$ cat src/rtl/sr_ctx.sv
// Special-register context save/restore engine: streams the SR file out
// over a valid/ready port on save, and writes it back from a stream on restore.
`ifndef HBIT_DATA
`define HBIT_DATA 31
`endif
`ifndef HBIT_TGT_GP
`define HBIT_TGT_GP 3
`endif
`ifndef HBIT_SR
`define HBIT_SR 3
`endif

module sr_ctx #(
  parameter int P_NUM_SR = `HBIT_SR + 1
) (
  input  logic                  iw_clk,
  input  logic                  iw_rst,
  input  logic                  iw_save_req,
  input  logic                  iw_restore_req,
  input  logic                  iw_abort,
  output logic                  ow_busy,
  output logic                  ow_done,
  output logic [`HBIT_TGT_GP:0] ow_rd_addr,
  input  logic [`HBIT_DATA:0]   iw_rd_data,
  output logic [`HBIT_TGT_GP:0] ow_wr_addr,
  output logic [`HBIT_DATA:0]   ow_wr_data,
  output logic                  ow_wr_en,
  output logic                  ow_tx_valid,
  input  logic                  iw_tx_ready,
  output logic [`HBIT_DATA:0]   ow_tx_data,
  input  logic                  iw_rx_valid,
  output logic                  ow_rx_ready,
  input  logic [`HBIT_DATA:0]   iw_rx_data
);
  localparam int AW = `HBIT_TGT_GP + 1;
  localparam int DW = `HBIT_DATA + 1;
  // One extra count value so the index can reach P_NUM_SR without wrapping.
  localparam int IW = $clog2(P_NUM_SR + 1);
  localparam logic [IW-1:0] LAST_IDX = IW'(P_NUM_SR - 1);

  typedef enum logic [2:0] {
    ST_IDLE, ST_SAVE, ST_SAVE_DRAIN, ST_RESTORE, ST_RESTORE_LAST, ST_DONE
  } state_e;

  state_e        state_q, state_d;
  logic [IW-1:0] idx_q, idx_d;
  logic          tx_valid_q, tx_valid_d;
  logic [DW-1:0] tx_data_q, tx_data_d;
  logic          wr_en_q, wr_en_d;
  logic [AW-1:0] wr_addr_q, wr_addr_d;
  logic [DW-1:0] wr_data_q, wr_data_d;
  logic          tx_hs, rx_hs, tx_load;

  assign ow_busy     = (state_q != ST_IDLE);
  assign ow_done     = (state_q == ST_DONE);
  // Ready is withheld during abort so no word is accepted that would then be dropped.
  assign ow_rx_ready = (state_q == ST_RESTORE) && !iw_abort;
  assign ow_rd_addr  = (state_q == ST_SAVE) ? AW'(idx_q) : '0;
  assign ow_tx_valid = tx_valid_q;
  assign ow_tx_data  = tx_data_q;
  assign ow_wr_en    = wr_en_q;
  assign ow_wr_addr  = wr_addr_q;
  assign ow_wr_data  = wr_data_q;

  assign tx_hs   = tx_valid_q && iw_tx_ready;
  assign rx_hs   = ow_rx_ready && iw_rx_valid;
  assign tx_load = !tx_valid_q || iw_tx_ready;

  always_comb begin
    // NOTE: every signal gets a default before any branch so no latch is inferred.
    state_d    = state_q;
    idx_d      = idx_q;
    tx_valid_d = tx_valid_q;
    tx_data_d  = tx_data_q;
    wr_en_d    = 1'b0;
    wr_addr_d  = wr_addr_q;
    wr_data_d  = wr_data_q;
    if (state_q != ST_IDLE && iw_abort) begin
      state_d    = ST_IDLE;
      tx_valid_d = 1'b0;
    end else begin
      unique case (state_q)
        ST_IDLE: begin
          if (!iw_abort) begin
            if (iw_save_req) begin
              state_d = ST_SAVE;
              idx_d   = '0;
            end else if (iw_restore_req) begin
              state_d = ST_RESTORE;
              idx_d   = '0;
            end
          end
        end
        ST_SAVE: begin
          if (tx_load) begin
            tx_data_d  = iw_rd_data;
            tx_valid_d = 1'b1;
            idx_d      = idx_q + 1'b1;
            if (idx_q == LAST_IDX) state_d = ST_SAVE_DRAIN;
          end
        end
        ST_SAVE_DRAIN: begin
          if (tx_hs) begin
            tx_valid_d = 1'b0;
            state_d    = ST_DONE;
          end
        end
        ST_RESTORE: begin
          if (rx_hs) begin
            wr_en_d   = 1'b1;
            wr_addr_d = AW'(idx_q);
            wr_data_d = iw_rx_data;
            idx_d     = idx_q + 1'b1;
            if (idx_q == LAST_IDX) state_d = ST_RESTORE_LAST;
          end
        end
        ST_RESTORE_LAST: state_d = ST_DONE;
        ST_DONE:         state_d = ST_IDLE;
        default:         state_d = ST_IDLE;
      endcase
    end
  end

  // NOTE: state registers use non-blocking assignments so all flops update together.
  always_ff @(posedge iw_clk or posedge iw_rst) begin
    if (iw_rst) begin
      state_q    <= ST_IDLE;
      idx_q      <= '0;
      tx_valid_q <= 1'b0;
      tx_data_q  <= '0;
      wr_en_q    <= 1'b0;
      wr_addr_q  <= '0;
      wr_data_q  <= '0;
    end else begin
      state_q    <= state_d;
      idx_q      <= idx_d;
      tx_valid_q <= tx_valid_d;
      tx_data_q  <= tx_data_d;
      wr_en_q    <= wr_en_d;
      wr_addr_q  <= wr_addr_d;
      wr_data_q  <= wr_data_d;
    end
  end
endmodule

$ cat config.mk
export PLATFORM = ihp-sg13g2
export DESIGN_NAME = sr_ctx
export DESIGN_NICKNAME = d
export VERILOG_FILES = /design/src/rtl/sr_ctx.sv
export SDC_FILE = /design/constraint.sdc
export NUM_CORES = 1
export LEC_CHECK = 0
export ABC_AREA = 0
export ABC_CLOCK_PERIOD_IN_PS = 1800
export BUFFER_PORTS_ARGS = -buffer_cell sg13g2_buf_2
export CORE_ASPECT_RATIO = 1.4
export CORE_UTILIZATION = 48
export CTS_CLUSTER_DIAMETER = 120
export CTS_CLUSTER_SIZE = 7
export DETAILED_ROUTE_END_ITERATION = 7
export PLACE_DENSITY = 0.89
export SLEW_MARGIN = 20
export SYNTH_ARGS = -nofsm -noshare
export SYNTH_HDL_FRONTEND = slang
export SYNTH_SLANG_ARGS = --single-unit
$ cat constraint.sdc
create_clock -name iw_clk -period 1.8 [get_ports iw_clk]
set_input_delay 0 -clock iw_clk [delete_from_list [all_inputs] [get_ports iw_clk]]
set_output_delay 0 -clock iw_clk [all_outputs]
set_load 0.02 [all_outputs]
# Yosys cells after proc, flatten, opt, wreduce, memory -nomap -nowiden
# Index checks and enable logic that the tools add are counted.
[op_classes] addsub=1 n_eq_ne=17 n_mux=24 n_bitwise=1 n_reduce_logical=16
[op_table] operator="3-bit 2-to-1 mux" count=15
[op_table] operator="3-bit one-hot mux with 5 select lines" count=1
[op_table] operator="3-bit by 2-bit == test with 1-bit output, second input constant" count=3
[op_table] operator="3-bit != test, second input constant" count=3
[op_table] operator="3-bit one-hot mux with 3 select lines" count=1
[op_table] operator="3-bit AND reduction" count=3
[op_table] operator="3-bit nonzero test" count=3
[op_table] operator="7-bit AND reduction" count=1
[op_table] operator="3-bit == test, second input constant" count=2
[op_table] operator="1-bit 2-to-1 mux" count=6
[op_table] operator="2-bit != test, second input constant" count=3
[op_table] operator="3-bit by 1-bit != test with 1-bit output, second input constant" count=2
[op_table] operator="3-bit by 2-bit != test with 1-bit output, second input constant" count=2
[op_table] operator="6-bit AND reduction" count=1
[op_table] operator="1-bit logical AND" count=4
[op_table] operator="4-bit != test, second input constant" count=1
[op_table] operator="3-bit by 1-bit adder with 3-bit output, second input constant" count=1
[op_table] operator="3-bit by 1-bit == test with 1-bit output, second input constant" count=1
[op_table] operator="3-bit logical NOT" count=1
[op_table] operator="1-bit logical NOT" count=2
[op_table] operator="1-bit one-hot mux with 2 select lines" count=1
[op_table] operator="1-bit logical OR" count=1
[op_table] operator="1-bit inverter" count=1
[totals] reg_bits=75 elab_cells=66

# Longest topological paths before layout
# Gate-level depths: netlist (run 1).
[logic_depth] word_depth=6 ltp_mapped=8

# Worst setup path after synthesis (run 1)
# No wires, ideal clock.
[synth_path] kind="flip-flop to flip-flop" startpoint="reg tx_valid_q, in the netlist ow_tx_valid" endpoint="reg tx_data_q[0], in the netlist ow_tx_data[0]" setup_time_ns=0.122 arrival_ns=0.864 path_slack_ns=0.814 path_stages_with_launch=6 period_less_slack_ns=0.986 path_cell_list="dfrbpq_1 > nor2b_1 > nand3b_1 > buf_4 > buf_8 > mux2_1"
[synth_between] elab_chain_len=3
[synth_lines] item="from (decl)" line="47" text="logic tx_valid_q, tx_valid_d;"
[synth_lines] item="from (signal assigned)" line="137" text="tx_valid_q <= tx_valid_d;"
[synth_lines] item="1-bit logical NOT" line="67" text="assign tx_load = !tx_valid_q || iw_tx_ready;"
[synth_lines] item="1-bit logical OR" line="67"
[synth_lines] item="3-bit AND reduction (no source line)"
[synth_lines] item="to (signal assigned)" line="138" text="tx_data_q <= tx_data_d;"
[synth_lines] item="to (decl)" line="48" text="logic [DW-1:0] tx_data_q, tx_data_d;"
# No other way between the ends.
# A chain may end at the register's enable or synchronous reset.

# Worst setup path after layout (run 1)
[layout_path] startpoint="reg state_q[1]" endpoint="reg wr_data_q[30], in the netlist ow_wr_data[30]"
[layout_between] elab_chain_len=4 elab_cells_between_ends=7 cone_classes="eq/ne (1); bitwise (1); reduce/logical (5)"
[layout_lines] item="from (decl)" line="45" text="state_e state_q, state_d;"
[layout_lines] item="from (signal assigned)" line="135" text="state_q <= state_d;"
[layout_lines] item="3-bit by 2-bit == test with 1-bit output / 3-bit nonzero test (equally long branches)" line="57, 82, 78"
[layout_lines] item="1-bit logical AND, on equally long branches" line="57, 78"
[layout_lines] item="1-bit logical AND / 1-bit inverter (equally long branches)"
[layout_lines] item="3-bit AND reduction (no source line) *"
[layout_lines] item="to (signal assigned)" line="141" text="wr_data_q <= wr_data_d;"
[layout_lines] item="to (decl)" line="51" text="logic [DW-1:0] wr_data_q, wr_data_d;"
# Every way passes the cells marked *; elsewhere a longest branch is shown, timed or not.

==> impl_metrics.ini, run 1 <==
[cts]
gates_resized_cts_repair = 0
ctsRootBufferMaster = sg13g2_buf_4
cts_made_buffers = 17
cts_buffer_depth = 2
clk_latency_worst_skew_pair_ns = 0.32
clkSinkCount = 75
cts_hold_buffers = 66
cts.htree.levels = 4
path_clk_slew_ns = 0.03
number_of_buffers_added_for_setup_after_cts = 0
clock_tree_from_tritoncts = built

[layout]
nNetsFinal = 536
drive_above_1_share = 0.353
fin_cells = 468
n_antenna_cell = 0
area_delta_synth_final_pct = 47.8

[timing]
clock.fmax_mhz = 754
layout_skew_ns = 0.00222
rsz0062_at_grt = no
worstMarginPinSlew_ns = 0.309
fin_setup_tns_ns = 0
final_number_of_setup_violating_endpoints = 0
min_period_over_period = 0.736
drv_slew = 0
finalHoldViolations = 0
fanout_violations = 1
period_minus_slack_ns = 1.33
timing.final.ws_setup_ns = 0.474
max-slew-margin-rel = 0.877

[yosys]
synthMostInstantiatedCell = sg13g2_dfrbpq_1
synthesis.area_um2 = 5740
yosysSeqAreaShare = 0.640
postSynthCellCount = 220
netlist.area_leader.share = 0.640
syn_area_per_cell_um2 = 26.1
post_synth_most_frequent_cells = 75 x sg13g2_dfrbpq_1, 65 x sg13g2_mux2_1, 9 x sg13g2_inv_1
synth_register_bits = 75
synthDistinctLibCells = 25
primary_flip_flop_cell_chosen_by_synthesis_mapping = sg13g2_dfrbpq_1
ys_warn_count = 1
synth.top_cells.by_area = sg13g2_dfrbpq_1 64%, sg13g2_mux2_1 21%, sg13g2_buf_8 2.1%, sg13g2_buf_16 1.6%, sg13g2_o21ai_1 1.3%
synth_top_cell_by_area = sg13g2_dfrbpq_1

[placed_design]
hpwl_um = 10500
numPlacedInstances = 380
dp_worst_setup_slack_ns = 0.509
finalWeightedCongestion = 0.523
numPortBuffers = 145

[routing]
routedLengthmetal2_um = 9130
detailroute.wirelength.metal4_um = 624
drtPass1Iterations = 4
count_of_vias_placed_by_the_detailed_router = 2725
drtAntennaViolNets = 0
metal3_wirelength_um = 5430
wire_per_inst_um = 32.4
drt-vias-per-instance = 5.82
post-route-drc-count = 0
routed_wl_um = 15200
drt_iter0_markers = 157

[die]
tapcell.inserted = 0
io_pins = 148
core-area_um2 = 11400
rows = 33
floorplan.die_area_um2 = 20900
initial_core_util = 0.502
die_x_um = 127
die_y_um = 164

[min_path]
timing.hold.worst.class = in -> reg

[setup_path]
path_class = reg -> reg
required_ns = 2.00
crit_path_start_kind = flip-flop
endpoint_kind = flip-flop
worst-path-max-fanout = 8
worst_ep_arrival_time_ns = 1.53

[global_routing]
grt_pass1_wl_um = 21900
gr-usage-all-layers = 0.0994
grt_start_max_net_pins = 17
antenna_found_initial = 0
overflow_left_after_global_routing = 0
via_count_of_the_first_global_routing_pass = 2688

[power_and_ir_drop]
static-leakage-power_nw = 271
p_per_area_nw_per_um2 = 766
worst_ir_drop_vdd_mv = 7.03
power_mw = 6.49

[status]
status = finished with violations
failed_checks = max-fanout violations

[run]
drv.max_cap_violation_count = 0
sequential cells by signal, indices dropped and copies added, names as in the netlist:
name,flops
ow_wr_data,32
ow_wr_en,1
ow_tx_valid,1
ow_tx_data,32
idx_q,3
ow_wr_addr,3
state_q,3
logic make-up after synthesis:
group | share of synthesized area
other | 0.00127
DFF | 0.640
buffers and inverters | 0.0576
AOI/OAI and AO/OA | 0.0360
and+or+nand+nor | 0.0591
muxes | 0.206
final cells by class:
cell class | count | area [um^2]
Fill cell | 447 | 2960
Timing Repair Buffer | 238 | 2600
Inverter | 9 | 49.0
Clock buffer | 17 | 392
Multi-Input combinational cell | 122 | 1730
Tie cell | 2 | 14.5
Clock inverter | 5 | 27.2
Sequential cell | 75 | 3670
power breakdown:
group          switching [mW]  internal [mW]  total [mW]
clock network           0.426          0.676        1.10
logic                   0.951          0.908        1.86
registers               0.283           3.25        3.53
final timing paths:
path / start / to / slack [ns] / cells past startpoint
setup / recovery: state_q[1] / ow_wr_data[30] / 0.47 / 7
hold / removal: iw_restore_req / state_q[1] / 0.03 / 4
setup reg to reg: state_q[1] / ow_wr_data[30] / 0.47 / 7
hold reg to reg: ow_wr_addr[1] / ow_wr_addr[1] / 0.31 / 2
max in group asynchronous: iw_rst / ow_tx_data[4] / 1.21 / 4
min in group asynchronous: iw_rst / ow_tx_data[8] / 0.06 / 2
placed cells by master (no fill, tap or decap), types with 6 or more instances in the layout:
master	count
sg13g2_buf_8	16
sg13g2_inv_1	14
sg13g2_mux2_1	65
sg13g2_buf_1	26
sg13g2_dfrbpq_1	75
sg13g2_and2_1	6
sg13g2_o21ai_1	8
sg13g2_dlygate4sd3_1	66
sg13g2_nand2_1	7
sg13g2_buf_2	145
through the flow:
stage / util / hold slack [ns] / area, um^2
2_1_floorplan: - / 0.0527 / 5740
4_1_cts: 0.741 / 0.00378 / 8480
3_3_place_gp: 0.611 / 0.168 / 6980
6_report: 0.741 / 0.0251 / 8480
3_5_place_dp: 0.611 / 0.177 / 6980
5_1_grt: 0.741 / 0.0242 / 8480
worst max-delay path: stages (launching register included):
cell             delay (ns)
sg13g2_dfrbpq_1        0.19
sg13g2_buf_1           0.17
sg13g2_and2_2          0.17
sg13g2_nand3_1         0.13
sg13g2_buf_4           0.13
sg13g2_buf_1           0.08
sg13g2_buf_1           0.17
sg13g2_mux2_1          0.18
layer usage:
metal,GRT usage,vias up,part of all wire
Metal2,0.292,1308,0.60
Metal5,0,-,0
Metal3,0.123,90,0.36
Metal4,0.00362,0,0.041
Metal1,-,1327,-
Note: power is estimated with default switching activity, not from simulation.
==> run 2, diff against run 1 <==
ABC_CLOCK_PERIOD_IN_PS = 1400   (was 1800)
clock period = 1.4 ns   (was 1.8 ns; I/O delays follow)
==> impl_metrics.ini, run 2 (synthesis results as in run 1) <==
[setup_path]
startpoint = state_q[2]
worst_path_max_delay_cell = sg13g2_nand3b_1
critPathCapture = ow_tx_data[0]
crit_path_start_kind = flip-flop
worst_path_largest_cell_delay_ns = 0.31
rr_startpoint = state_q[2]
endpoint_kind = flip-flop
path_class = reg -> reg
worst_ep_arrival_time_ns = 1.42
worst-path-buf-inv = 1
regToRegSetupSlack_ns = 0.19
cp_cell_sequence = nor2_1 > nand3b_1 > buf_2 > mux2_1
critical_path_cell_count = 4
required_ns = 1.60
worst-path-max-fanout = 8
reg2reg_to = ow_tx_data[0]
timing.reg2reg.worst_path_depth = 4
critical_path.top_delay_family = simple AND/OR/NAND/NOR gates

[routing]
wire_per_inst_um = 32.1
routed_wl_um = 15100
count_of_vias_placed_by_the_detailed_router = 2631
routedLengthmetal2_um = 9340
metal3_wirelength_um = 5360
detailroute.wirelength.metal4_um = 422
drtPass1Iterations = 4
drt-vias-per-instance = 5.59
post-route-drc-count = 0
drt_iter0_markers = 155
drtAntennaViolNets = 0

[timing]
clock.fmax_mhz = 823
final_number_of_setup_violating_endpoints = 0
period_minus_slack_ns = 1.21
worst_hold_check_slack_ns = 0.0207
drv_slew = 0
min_period_over_period = 0.868
fanout_violations = 1
max-slew-margin-rel = 0.880
layout_skew_ns = 0.00377
finalHoldViolations = 0
fin_setup_tns_ns = 0
worstMarginPinSlew_ns = 0.301
rsz0062_at_grt = no

[placed_design]
dpl-instance-area_um2 = 7000
hpwl_um = 10200
numPlacedInstances = 381
numPortBuffers = 145
finalWeightedCongestion = 0.511

[layout]
layout_common_cells = 152 x sg13g2_buf_2, 75 x sg13g2_dfrbpq_1, 68 x sg13g2_dlygate4sd3_1, 65 x sg13g2_mux2_1, 20 x sg13g2_buf_1
nNetsFinal = 539
final_cell_area_um2 = 8530
drive_above_1_share = 0.367
post-route-util = 0.746
area_delta_synth_final_pct = 48.7
fin_cells = 471
n_antenna_cell = 0
mostFrequentLayoutCell = sg13g2_buf_2

[power_and_ir_drop]
static-leakage-power_nw = 273
p_per_area_nw_per_um2 = 982
worst_ir_drop_vdd_mv = 10.3

[global_routing]
grt_start_max_net_pins = 17
via_count_of_the_first_global_routing_pass = 2741
overflow_left_after_global_routing = 0
gr-usage-all-layers = 0.0992
antenna_found_initial = 0
grt_pass1_wl_um = 21600

[cts]
cts_buffer_depth = 2
path_clk_slew_ns = 0.03
cts.htree.levels = 4
ctsRootBufferMaster = sg13g2_buf_4
clock_tree_from_tritoncts = built
clkSinkCount = 75
cts_hold_buffers = 68
gates_resized_cts_repair = 0
number_of_buffers_added_for_setup_after_cts = 0
clk_latency_worst_skew_pair_ns = 0.33
cts_made_buffers = 17

[die]
die_y_um = 164
rows = 33
core-area_um2 = 11400
tapcell.inserted = 0
floorplan.die_area_um2 = 20900
io_pins = 148
initial_core_util = 0.502
die_x_um = 127

[min_path]
startpoint_of_the_worst_hold_path = iw_save_req
timing.hold.worst.class = in -> reg
hold_path_depth = 5

[status]
failed_checks = max-fanout violations
status = finished with violations

[run]
drv.max_cap_violation_count = 0
==> run 2: cell count changes in the layout (fill, tap and decap cells not counted) <==
cell and delta:
sg13g2_inv_2 +1, sg13g2_buf_2 +7, sg13g2_buf_1 -6, sg13g2_dlygate4sd3_1 +2, sg13g2_inv_1 -1
==> run 2: worst min path at each step <==
stage | to | slack [ns]
6_report | state_q[1] | 0.02
5_1_grt | state_q[1] | 0.02
4_1_cts | state_q[1] | 0.003
3_5_place_dp | state_q[2] | 0.18
2_1_floorplan | state_q[0] | 0.05
3_3_place_gp | state_q[0] | 0.17
==> run 2: report_power, final <==
| part | internal [mW] | switching [mW] |
|---|---|---|
| clock | 0.871 | 0.558 |
| combinational | 1.18 | 1.21 |
| sequential | 4.17 | 0.383 |
==> run 2: area by class of cell <==
type | instances | area, um^2
sequential | 75 | 3670
fill | 427 | 2900
timing repair buffer | 241 | 2650
multi-input combinational | 122 | 1730
clock buffer | 17 | 392
inverter | 9 | 50.8
clock inverter | 5 | 27.2
tie | 2 | 14.5
==> run 2: stage by stage <==
| stage | setup WS [ns] | power [mW] |
|---|---|---|
| after floorplan | 0.414 | 5.83 |
| after global placement | 0.264 | 6.68 |
| after detailed placement | 0.216 | 6.78 |
| after CTS | 0.202 | 8.34 |
| after global routing | 0.0419 | 8.72 |
| final | 0.185 | 8.38 |
==> run 2: metal layers <==
layer   part of all wire  vias to the layer above  track usage
Metal1                 -                     1329            -
Metal2              0.62                     1256        0.285
Metal3              0.35                       46        0.124
Metal4             0.028                        0      0.00724
Metal5                 0                        -            0
==> run 2: tightest hold or removal path: stages <==
cell            delay [ns]
sg13g2_buf_2          0.06
sg13g2_inv_1          0.03
sg13g2_a21oi_1        0.07
sg13g2_nor4_1         0.05
sg13g2_a21o_1         0.11
==> run 3, diff against run 2 <==
ABC_CLOCK_PERIOD_IN_PS = 1100   (was 1400)
CORE_UTILIZATION = 44   (was 48)
PLACE_DENSITY = 0.86   (was 0.89)
clock period = 1.1 ns   (was 1.4 ns; I/O delays follow)
==> impl_metrics.ini, run 3 (synthesis results as in run 1) <==
[routing]
drtAntennaViolNets = 0
wire_per_inst_um = 31.2
routed_wl_um = 15000
drt-vias-per-instance = 5.45
drt_iter0_markers = 119
post-route-drc-count = 0
count_of_vias_placed_by_the_detailed_router = 2618
drtPass1Iterations = 4

[timing]
layout_skew_ns = 0.00450
max-slew-margin-rel = 0.890
worstMarginPinSlew_ns = 0.275
fin_setup_tns_ns = 0
final_number_of_setup_violating_endpoints = 0
finalHoldViolations = 0
worst_hold_check_slack_ns = 0.0155
period_minus_slack_ns = 1.03
clock.fmax_mhz = 973
drv_slew = 0
min_period_over_period = 0.935
fanout_violations = 1
timing.final.ws_setup_ns = 0.0718
rsz0062_at_grt = no

[setup_path]
critical_path.top_delay_family = buffers and inverters
crit_path_start_kind = flip-flop
critPathCapture = ow_tx_data[1]
reg2reg_to = ow_tx_data[1]
path_class = reg -> reg
regToRegSetupSlack_ns = 0.07
worst-path-max-fanout = 8
timing.reg2reg.worst_path_depth = 5
worst_path_max_delay_cell = sg13g2_mux2_1
cp_cell_sequence = nor2b_1 > nand3b_1 > buf_4 > buf_2 > mux2_1
endpoint_kind = flip-flop
worst-path-buf-inv = 2
required_ns = 1.31
worst_path_largest_cell_delay_ns = 0.20
worst_ep_arrival_time_ns = 1.23
rr_startpoint = ow_tx_valid
startpoint = ow_tx_valid
critical_path_cell_count = 5

[cts]
path_clk_slew_ns = 0.03
ctsRootBufferMaster = sg13g2_buf_4
clk_latency_worst_skew_pair_ns = 0.33
cts_buffer_depth = 2
cts_made_buffers = 17
clock_tree_from_tritoncts = built
cts.htree.levels = 4
clkSinkCount = 75

[status]
status = finished with violations
failed_checks = max-fanout violations

[global_routing]
overflow_left_after_global_routing = 0
gr-usage-all-layers = 0.0937
antenna_found_initial = 0
grt_start_max_net_pins = 17
via_count_of_the_first_global_routing_pass = 2739
grt_pass1_wl_um = 21900

[die]
tapcell.inserted = 0
core-area_um2 = 12700
io_pins = 148
initial_core_util = 0.452
die_x_um = 132
floorplan.die_area_um2 = 22400
die_y_um = 170
rows = 35

[power_and_ir_drop]
power.share.clock = 0.170
power.switching_mw = 2.75
comb_power_share = 0.290
p_per_area_nw_per_um2 = 1240
sw_frac_of_total = 0.258
power_mw = 10.7
worst_ir_drop_vdd_mv = 12.6
static-leakage-power_nw = 344
sequentialPowerShare = 0.540
p_int_mw = 7.94

[min_path]
timing.hold.worst.class = in -> reg
hold_path_depth = 5

[layout]
n_antenna_cell = 0
final_cell_area_um2 = 8620
fin_cells = 480
area_delta_synth_final_pct = 50.3
post-route-util = 0.679
multi_input_area_um2 = 1730
area_of_all_sequential_standard_cells_um2 = 3670
nNetsFinal = 548
nFillCells = 534
drive_above_1_share = 0.373
mostFrequentLayoutCell = sg13g2_buf_2
layout_common_cells = 154 x sg13g2_buf_2, 75 x sg13g2_dfrbpq_1, 68 x sg13g2_dlygate4sd3_1, 65 x sg13g2_mux2_1, 25 x sg13g2_buf_1

[placed_design]
finalWeightedCongestion = 0.540
dpl-instance-area_um2 = 7060
numPortBuffers = 145
hpwl_um = 10100
numPlacedInstances = 389
dp_worst_setup_slack_ns = -0.00307

[run]
drv.max_cap_violation_count = 0
## run 3: worst min-delay path by stage
stage                      end   startpoint
global route        state_q[1]  iw_save_req
floorplan           state_q[0]     iw_abort
CTS                 state_q[1]  iw_save_req
finish              state_q[1]  iw_save_req
detailed placement  state_q[2]     iw_abort
global placement    state_q[0]     iw_abort
## run 3: timing repair
item / 4_1_cts / 5_1_grt
pin swaps: 0 / 1
endpoints found under the setup margin: 3 / 16
endpoints found under the hold margin: 69 / 0
setup buffers: 0 / 1
gates cloned: 0 / 0
hold buffers: 68 / 0
resized for setup: 2 / 6
## run 3: tightest hold or removal path, delay by kind of cell
family	cells	cell delay [ns]
buf+inv	2	0.09
compound gates	2	0.18
simple gates	1	0.04
## run 3: power by group through the flow
stage / clock network (mW) / logic, mW / registers, mW
floorplan: 0 / 1.11 / 6.31
global placement: 0 / 2.80 / 5.72
detailed placement: 0 / 2.88 / 5.77
CTS: 1.85 / 3.05 / 5.74
global route: 1.97 / 3.28 / 5.87
finish: 1.82 / 3.10 / 5.78
## run 3: layout make-up
type	instances	share of cell area
clock inverter	5	0.00316
timing repair buffer	250	0.317
inverter	9	0.00610
multi-input combinational	122	0.201
sequential	75	0.426
clock buffer	17	0.0455
tie	2	0.00168
## run 3: metal layers
layer	vias to the layer above	GRT usage	routed length (um)
Metal3	80	0.116	5400
Metal2	1195	0.274	8960
Metal5	-	0	0
Metal4	0	0.00834	635
Metal1	1343	-	-
